$ cat src/rtl/machine_types_pkg.sv
// Shared types for the machine step/issue block: action kind encodings,
// default widths and the default-width slot record.
package machine_types_pkg;

   localparam int NSLOT_DEF  = 4;
   localparam int PTR_W_DEF  = 30;
   localparam int DATA_W_DEF = 63;
   localparam int OUT_W_DEF  = 32;

   typedef enum logic [1:0] {
      KIND_READ  = 2'b00,
      KIND_WRITE = 2'b01,
      KIND_NONE  = 2'b10,
      KIND_RSVD  = 2'b11
   } kind_t;

   typedef struct packed {
      kind_t                 kind;
      logic [PTR_W_DEF-1:0]  ptr;
      logic [DATA_W_DEF-1:0] data;
      logic                  inflight;
   } slot_t;

   // Only reads and writes occupy a slot; none/reserved are swallowed.
   function automatic logic kind_allocates(input logic [1:0] k);
      return (k == KIND_READ) || (k == KIND_WRITE);
   endfunction

endpackage

$ cat src/rtl/machine_slot_select.sv
// Combinational slot picker: grants one occupied, not-in-flight slot.
// MACHINE_RR_ARB_EN selects round-robin from last_idx+1; otherwise lowest index wins.
module machine_slot_select #(
   parameter int NSLOT = 4,
   parameter int IDX_W = 2
) (
   input  logic [NSLOT-1:0] occ,
   input  logic [NSLOT-1:0] inflight,
`ifdef MACHINE_RR_ARB_EN
   input  logic [IDX_W-1:0] last_idx,
`endif
   output logic [IDX_W-1:0] grant_idx,
   output logic             grant_valid
);

   logic [NSLOT-1:0] req;

   assign req = occ & ~inflight;

`ifdef MACHINE_RR_ARB_EN
   always_comb begin
      int               k;
      logic [IDX_W-1:0] kidx;
      grant_idx   = '0;
      grant_valid = 1'b0;
      k           = 0;
      kidx        = '0;
      for (int i = 0; i < NSLOT; i++) begin
         k    = (int'(last_idx) + 1 + i) % NSLOT;
         kidx = IDX_W'(k);
         if (!grant_valid && req[kidx]) begin
            grant_valid = 1'b1;
            grant_idx   = kidx;
         end
      end
   end
`else
   always_comb begin
      grant_idx   = '0;
      grant_valid = |req;
      for (int i = NSLOT - 1; i >= 0; i--) begin
         if (req[i]) grant_idx = IDX_W'(i);
      end
   end
`endif

endmodule

$ cat src/rtl/machine_step_issue.sv
// Slot table plus issue FSM: pending reads/writes are issued one at a time on the
// act_* port; read responses come back as a one-cycle out_valid strobe.
// Build option MACHINE_RR_ARB_EN enables round-robin slot arbitration.
//
//   state    | meaning
//   ---------+------------------------------------------------------------
//   ST_IDLE  | nothing in flight; grant a pending slot if one exists
//   ST_ISSUE | act_valid high, act_* frozen until act_ready
//   ST_WAIT  | read accepted by memory, waiting for rsp_valid
module machine_step_issue
   import machine_types_pkg::*;
#(
   parameter int NSLOT  = NSLOT_DEF,
   parameter int PTR_W  = PTR_W_DEF,
   parameter int DATA_W = DATA_W_DEF,
   parameter int OUT_W  = OUT_W_DEF
) (
   input  logic              system1000,
   input  logic              system1000_rstn,
   input  logic              enq_valid,
   output logic              enq_ready,
   input  logic [1:0]        enq_kind,
   input  logic [PTR_W-1:0]  enq_ptr,
   input  logic [DATA_W-1:0] enq_data,
   output logic              act_valid,
   input  logic              act_ready,
   output logic [1:0]        act_kind,
   output logic [PTR_W-1:0]  act_ptr,
   output logic [DATA_W-1:0] act_data,
   input  logic              rsp_valid,
   input  logic [DATA_W-1:0] rsp_data,
   output logic              out_valid,
   output logic [OUT_W-1:0]  out_data,
   output logic              step_fail,
   output logic [7:0]        stray_cnt
);

   localparam int IDX_W = (NSLOT > 1) ? $clog2(NSLOT) : 1;

   typedef enum logic [1:0] {
      ST_IDLE  = 2'd0,
      ST_ISSUE = 2'd1,
      ST_WAIT  = 2'd2
   } state_t;

   typedef struct packed {
      kind_t             kind;
      logic [PTR_W-1:0]  ptr;
      logic [DATA_W-1:0] data;
      logic              inflight;
   } slot_rec_t;

   state_t           state_q, state_d;
   slot_rec_t        slot_q [NSLOT];
   logic [NSLOT-1:0] occ_q;
   logic [NSLOT-1:0] inflight_vec;
   logic [IDX_W-1:0] cur_q;
   logic [IDX_W-1:0] grant_idx;
   logic [IDX_W-1:0] free_idx;
   logic             grant_valid;
   logic             load_act, hs_done, take_rsp, free_cur, alloc;

   assign enq_ready = ~&occ_q;
   assign step_fail = (state_q == ST_IDLE) && (occ_q == '0);
   assign alloc     = enq_valid && enq_ready && kind_allocates(enq_kind);

   always_comb begin
      inflight_vec = '0;
      for (int i = 0; i < NSLOT; i++) inflight_vec[i] = slot_q[i].inflight;
   end

   always_comb begin
      free_idx = '0;
      for (int i = NSLOT - 1; i >= 0; i--) begin
         if (!occ_q[i]) free_idx = IDX_W'(i);
      end
   end

`ifdef MACHINE_RR_ARB_EN
   logic [IDX_W-1:0] last_q;

   // Reset to the top index so the first search begins at slot 0.
   always_ff @(posedge system1000 or negedge system1000_rstn) begin
      if (!system1000_rstn)  last_q <= IDX_W'(NSLOT - 1);
      else if (load_act)     last_q <= grant_idx;
   end
`endif

   machine_slot_select #(
      .NSLOT (NSLOT),
      .IDX_W (IDX_W)
   ) u_select (
      .occ         (occ_q),
      .inflight    (inflight_vec),
`ifdef MACHINE_RR_ARB_EN
      .last_idx    (last_q),
`endif
      .grant_idx   (grant_idx),
      .grant_valid (grant_valid)
   );

   always_comb begin
      state_d  = state_q;
      load_act = 1'b0;
      hs_done  = 1'b0;
      take_rsp = 1'b0;
      free_cur = 1'b0;
      case (state_q)
         ST_IDLE: begin
            if (grant_valid) begin
               load_act = 1'b1;
               state_d  = ST_ISSUE;
            end
         end
         ST_ISSUE: begin
            if (act_ready) begin
               hs_done = 1'b1;
               if (act_kind == KIND_WRITE) begin
                  free_cur = 1'b1;
                  state_d  = ST_IDLE;
               end else begin
                  state_d  = ST_WAIT;
               end
            end
         end
         ST_WAIT: begin
            if (rsp_valid) begin
               take_rsp = 1'b1;
               free_cur = 1'b1;
               state_d  = ST_IDLE;
            end
         end
         default: state_d = ST_IDLE;
      endcase
   end

   always_ff @(posedge system1000 or negedge system1000_rstn) begin
      if (!system1000_rstn) begin
         state_q   <= ST_IDLE;
         occ_q     <= '0;
         cur_q     <= '0;
         for (int i = 0; i < NSLOT; i++) slot_q[i] <= '0;
         act_valid <= 1'b0;
         act_kind  <= KIND_NONE;
         act_ptr   <= '0;
         act_data  <= '0;
         out_valid <= 1'b0;
         out_data  <= '0;
         stray_cnt <= '0;
      end else begin
         state_q   <= state_d;
         out_valid <= take_rsp;

         // Freed slot and allocated slot can never coincide: alloc only targets a free slot.
         if (free_cur) begin
            occ_q[cur_q]           <= 1'b0;
            slot_q[cur_q].inflight <= 1'b0;
         end
         if (alloc) begin
            occ_q[free_idx]           <= 1'b1;
            slot_q[free_idx].kind     <= kind_t'(enq_kind);
            slot_q[free_idx].ptr      <= enq_ptr;
            slot_q[free_idx].data     <= (enq_kind == KIND_WRITE) ? enq_data : '0;
            slot_q[free_idx].inflight <= 1'b0;
         end
         if (load_act) begin
            slot_q[grant_idx].inflight <= 1'b1;
            cur_q     <= grant_idx;
            act_valid <= 1'b1;
            act_kind  <= slot_q[grant_idx].kind;
            act_ptr   <= slot_q[grant_idx].ptr;
            act_data  <= slot_q[grant_idx].data;
         end
         if (hs_done) act_valid <= 1'b0;
         if (take_rsp) out_data <= rsp_data[OUT_W-1:0];
         if (rsp_valid && (state_q != ST_WAIT) && (stray_cnt != 8'hFF))
            stray_cnt <= stray_cnt + 8'd1;
      end
   end

   generate
      if (OUT_W < DATA_W) begin : g_rsp_hi
         logic unused_rsp_hi;
         assign unused_rsp_hi = ^rsp_data[DATA_W-1:OUT_W];
      end
   endgenerate

endmodule

$ cat config.mk
export PLATFORM = ihp-sg13g2
export DESIGN_NAME = machine_step_issue
export DESIGN_NICKNAME = d
export VERILOG_FILES = /design/src/rtl/machine_types_pkg.sv /design/src/rtl/machine_slot_select.sv /design/src/rtl/machine_step_issue.sv
export SDC_FILE = /design/constraint.sdc
export NUM_CORES = 1
export LEC_CHECK = 0
export BUFFER_PORTS_ARGS = -buffer_cell sg13g2_buf_2
export CAP_MARGIN = 0
export CORE_ASPECT_RATIO = 0.75
export CORE_MARGIN = 20
export CORE_UTILIZATION = 34
export DETAILED_ROUTE_END_ITERATION = 10
export PLACE_DENSITY = 0.55
export SYNTH_ARGS = -nofsm -noshare
export SYNTH_HDL_FRONTEND = slang
export SYNTH_SLANG_ARGS = --single-unit
$ cat constraint.sdc
create_clock -name system1000 -period 1.3 [get_ports system1000]
set_input_delay 0.195 -clock system1000 [delete_from_list [all_inputs] [get_ports system1000]]
set_output_delay 0.195 -clock system1000 [all_outputs]
set_load 0.05 [all_outputs]
After elaboration in Yosys (flattened, before gate mapping)
Index checks and enable logic that the tools add are counted.

Register bits: 529. Word-level logic and storage cells: 128. Input port bits: 163.

Bitwise logic cells: 8. Equality and inequality tests: 9. Add/subtract/negate cells: 1. Muxes and demuxes: 55. Order comparisons: 10. Reductions and logical operators: 19.

Operator list (number): $bwmux W384 (6); $demux W96 S2 (6); $mux W384 (3); $mux W96 (3); $bmux W96 S2 (1); $mux W94 (1); $mux W64 (1); $mux W63 (1); $mux W2 (12); $mux W1 (15); $logic_and A1 B1 Y1 (10); $ge A3 B3 Y1 const B (3); $lt A3 B1 Y1 const B (3); $not A2 Y3 (3); $add A8 B1 Y8 const B (1); $and A4 B4 Y4 (2); $mux W4 (2); $ne A2 B2 Y1 const B (4); $ne A8 B8 Y1 const B (1); $not A4 Y4 (2); $eq A2 B1 Y1 const B (3); $lt A2 B3 Y1 const B (2); $pmux W2 S3 (1); $demux W1 S2 (2); other kinds (12) (14).

Longest topological paths before layout
Depth after elaboration: 16. Depth in mapped cells: 9. Depth with buffers taken out: 4.

By module
A second synthesis with hierarchy kept.

Cell total of the unflattened synthesis: 1686. Area total of the unflattened synthesis: 41729.4 µm².

Modules (own cells, without submodules): machine_step_issue (instances 1, area an instance 41624.2 µm², cells an instance 1675); machine_slot_select (instances 1, area an instance 105.2 µm², cells an instance 11).

Worst setup path after synthesis
OpenSTA, ideal clock, no wires.

Path kind: reg-to-reg. Start point: register stray_cnt[2]. End point: register stray_cnt[6]. Slack: 0.082 ns. Data required time: 1.178 ns. Stages on the path, launching flop included: 7. Data arrival time: 1.097 ns. Clock period less this slack: 1.218 ns. Cell sequence: dfrbpq_1 > buf_2 > and3_1 > nand4_1 > buf_2 > nor3_1 > mux2_1.

Word-level cells in the longest chain between the ends: 2.

RTL lines: from (decl) (RTL line machine_step_issue.sv:35) `output logic [7:0] stray_cnt`; from (signal assigned) (RTL line machine_step_issue.sv:177) `stray_cnt <= stray_cnt + 8'd1;`; parallel branches: the longest is 2 deep, another holds $add A8 B1 Y8.

Parallel ways; which one is timed is not known. A chain may end at the register's enable or synchronous reset.

Worst setup path after layout
Start point: register occ_q[1]. End point: register act_ptr[1].

Word-level cells in the longest chain between the ends: 7.

RTL lines: from (decl) (RTL line machine_step_issue.sv:55) `logic [NSLOT-1:0] occ_q;`; from (signal assigned) (RTL line machine_step_issue.sv:140) `occ_q <= '0;`; from (signal, indexed assignment) (RTL line machine_step_issue.sv:156) `occ_q[cur_q] <= 1'b0;`; from (signal, indexed assignment) (RTL line machine_step_issue.sv:160) `occ_q[free_idx] <= 1'b1;`; $and A4 B4 Y4 (*) (RTL line machine_slot_select.sv:18) `assign req = occ & ~inflight;`; $mux W2 (2 in a row) (RTL line machine_slot_select.sv:42) `if (req[i]) grant_idx = IDX_W'(i);`; $not A2 Y3 (not written as such) (RTL line machine_step_issue.sv:171) `act_ptr <= slot_q[grant_idx].ptr;`; $bmux W96 S2 (RTL line machine_step_issue.sv:171); $mux W96 (2 in a row); to (signal assigned) (RTL line machine_step_issue.sv:171); to (decl) (RTL line machine_step_issue.sv:28) `output logic [PTR_W-1:0] act_ptr,`.

Every way passes the cells marked *; elsewhere a longest branch is shown, timed or not. The select of a mux whose other input is x is not followed.

==> impl_metrics.env <==
export IMPL_outcome="finished, violations left"
export IMPL_violations="fanout limit"
export IMPL_r2r_end="act_ptr[1]"
export IMPL_wl_metal3_microns=50300
export IMPL_rsz0062_at_grt="yes"
export IMPL_numPlacedInstances=2766
export IMPL_port_buffer_count=270
export IMPL_vias=19700
export IMPL_power_leakage_nw=5000
export IMPL_grt_usage_pct=8.64
export IMPL_grt_max_degree=17
export IMPL_initial_utilization_pct=34.3
export IMPL_wl_per_cell_microns=37.3
export IMPL_area_growth_synth_to_final_pct=27.3
export IMPL_startpoint_type="flop"
export IMPL_rows=82
export IMPL_drv_slew=0
export IMPL_cts_made_buffers=84
export IMPL_ys_ff_latch=529
export IMPL_synth_most_common_cell="dfrbpq_1"
export IMPL_finalCritPeriodShare_pct=98.7
export IMPL_ios=302
export IMPL_dr_pass1_iters=5
export IMPL_well_tap_count=0
export IMPL_clk_path_buf_depth=3
export IMPL_register_area_sq_um=25900
export IMPL_intPower_mw=43.2
export IMPL_yosysUniqueCellTypes=30
export IMPL_slew_headroom_pct=85.8
export IMPL_fill_cells=7505
export IMPL_seqPwrFrac_pct=47.5
export IMPL_wirelength_metal2_microns=56500
export IMPL_crit_path_end_kind="flop"
export IMPL_syn_inst=2222
export IMPL_ys_top_cells_by_count="529 x dfrbpq_1, 332 x o21ai_1, 327 x nand2_1"
export IMPL_switching_share_pct=26.7
export IMPL_crit_arrival_ns=1.49
export IMPL_required_ns=1.51
export IMPL_p_comb_share_pct=25.0
export IMPL_layout_drive_gt1_share_pct=24.5
export IMPL_cts_root_buf="buf_16"
export IMPL_antenna_found_initial=0
export IMPL_powerDensity_nw_per_um2=1040
export IMPL_finalHoldViolCount=0
export IMPL_clkPwrFrac_pct=27.5
export IMPL_crit_type="flop to flop"
export IMPL_place_area_sq_um=50300
export IMPL_power_switching_mw=15.7
export IMPL_clk_pin_slew_worst_paths_ns=0.03
export IMPL_holdPathEnd="state_q[1]"
export IMPL_synth_top_cell_by_area="dfrbpq_1"
export IMPL_cts_tree="done"
export IMPL_finalSetupTns_ns=0
export IMPL_cts_num_sinks=529
export IMPL_multi_input_area_sq_um=15100
export IMPL_hold_path_cell_count=2
export IMPL_layout_cells_non_filler=2933
export IMPL_routed_wl_microns=110000
export IMPL_clock_skew_ns=0.00985
export IMPL_clk_latency_ns=0.34
export IMPL_gp_congestion=0.501
export IMPL_timing_fmax_ghz=0.779
export IMPL_ys_seq_area_share_pct=58.5
export IMPL_overflow=0
export IMPL_ant_nets=0
export IMPL_finalSetupViolCount=0
export IMPL_syn_mean_instance_area_sq_um=19.9
export IMPL_synthTopCellsByArea="dfrbpq_1 58%, o21ai_1 6.8%, mux2_1 6.5%"
export IMPL_dp_hpwl_microns=83000
export IMPL_viasPerCell=6.72
export IMPL_diodes=0
export IMPL_top_layer="Metal5"
export IMPL_hold_start="rsp_valid"
export IMPL_whs_ns=0.0588
export IMPL_first_global_vias=21000
export IMPL_vdd_drop_max_mv=17.1
export IMPL_die_area_sq_um=161000
export IMPL_drc=0
export IMPL_die_h_microns=353
export IMPL_post_route_min_period_ns=1.28
export IMPL_route_metal4_wl_microns=2690
export IMPL_synth_nets=2385
export IMPL_yosys_warnings=1
export IMPL_hold_path_class="primary input to flop"
export IMPL_worstPathMaxFanout=8
export IMPL_drv_fanout=1
export IMPL_ys_flop_type="dfrbpq_1"
export IMPL_placeableCoreArea_sq_um=129000
export IMPL_htreeDepth=4
export IMPL_finish_utilization_pct=43.7
export IMPL_die_w_microns=457
export IMPL_synth_area_sq_um=44300
export IMPL_r2r_cells=6
export IMPL_maxCapViolations=0
export IMPL_finalInstanceArea_sq_um=56400
export IMPL_synth_top_cell_area_share_pct=58.5
export IMPL_grt_pass1_wl_microns=162000
export IMPL_ff2ff_setup_slack_ns=0.02
export IMPL_reg2reg_from="occ_q[1]"
export IMPL_tightestPinTransition_ns=0.356
export IMPL_fin_nets=3083
export IMPL_drtIter0Drc=848
## registers in the layout (all words and copies together) (netlist names)
signal,cells
act_data,63
slot_q,380
occ_q,4
state_q,2
out_data,32
out_valid,1
cur_q,2
act_ptr,30
act_valid,1
act_kind,2
stray_cnt,8
inflight_vec,4
## metrics by stage
stage	setup WS (ns)	total power, mW
floorplan	0.0816	36.6
global placement	-0.0711	42.2
detailed placement	-0.150	42.4
CTS	-0.0275	58.8
global route	-0.0463	61.1
finish	0.0163	58.9
## timing repair
action,CTS,global route
hold endpoints to repair,42,12
setup buffers,7,21
gates resized for setup,30,94
hold buffers,33,8
pin swaps,9,52
endpoints found under the setup margin,57,192
## how the worst max path moves through the flow
stage,from,end,cells after the start
after floorplan,stray_cnt[2],stray_cnt[6],6
after global placement,occ_q[1],act_data[35],6
after detailed placement,system1000_rstn,slot_q[168],6
after CTS,occ_q[0],step_fail,5
after global routing,occ_q[0],step_fail,5
final,occ_q[1],act_ptr[1],6
## cell type report
| cell class | count | share of cell area [%] |
|---|---|---|
| repair buffers | 836 | 18.4 |
| multi-input cells | 1364 | 26.7 |
| clock buffers | 98 | 7.88 |
| flip-flops and latches | 529 | 46.0 |
| clock inverters | 1 | 0.00965 |
| inverters | 105 | 1.01 |
## critical path, stage by stage, from the launching register on
cell      delay (ns)
dfrbpq_2        0.22
nor2b_2         0.22
nor3_2          0.12
buf_8           0.13
buf_16          0.09
a221oi_1        0.28
a22oi_1         0.11
## power by group through the flow
stage / clock, mW / sequential, mW / combinational, mW
2_1_floorplan: 0 / 30.9 / 5.75
3_3_place_gp: 0 / 28.1 / 14.1
3_5_place_dp: 0 / 28.2 / 14.2
4_1_cts: 16.3 / 28.0 / 14.5
5_1_grt: 17.0 / 28.3 / 15.8
6_report: 16.2 / 28.0 / 14.7
## logic make-up after synthesis
group,share of synthesized area [%]
buf+inv,7.68
simple gates,11.7
mux,6.51
compound gates,15.7
flops,58.5
## placed cells by master, fill, tap and decap left out
| cell type | n |
|---|---|
| dfrbpq_1 | 523 |
| buf_2 | 377 |
| o21ai_1 | 332 |
| nand2_1 | 327 |
| buf_1 | 198 |
| a221oi_1 | 190 |
| mux2_1 | 159 |
| nand3b_1 | 136 |
| buf_16 | 119 |
| buf_8 | 113 |
| inv_1 | 106 |
| a22oi_1 | 95 |
| buf_4 | 86 |
| dlygate4sd3_1 | 41 |
| nand2b_1 | 34 |
| and2_1 | 32 |
| a21oi_1 | 8 |
| and3_1 | 6 |
| nor2_1 | 6 |
| dfrbpq_2 | 6 |
| a21o_1 | 5 |
| nor2b_2 | 4 |
| nand4_1 | 4 |
| nor2_2 | 4 |
| nand3_1 | 4 |
| nor3_2 | 3 |
| nor2b_1 | 3 |
| nand2b_2 | 3 |
| nor3_1 | 2 |
| and4_1 | 2 |
| and2_2 | 2 |
| nor4_2 | 2 |
| or2_2 | 1 |
## per-layer routing
layer	vias up	track usage, %
Metal5	-	0
Metal4	4	0.225
Metal3	402	14.5
Metal2	9483	20.4
Metal1	9814	-
No activity file was read; power rests on OpenSTA's default activity.
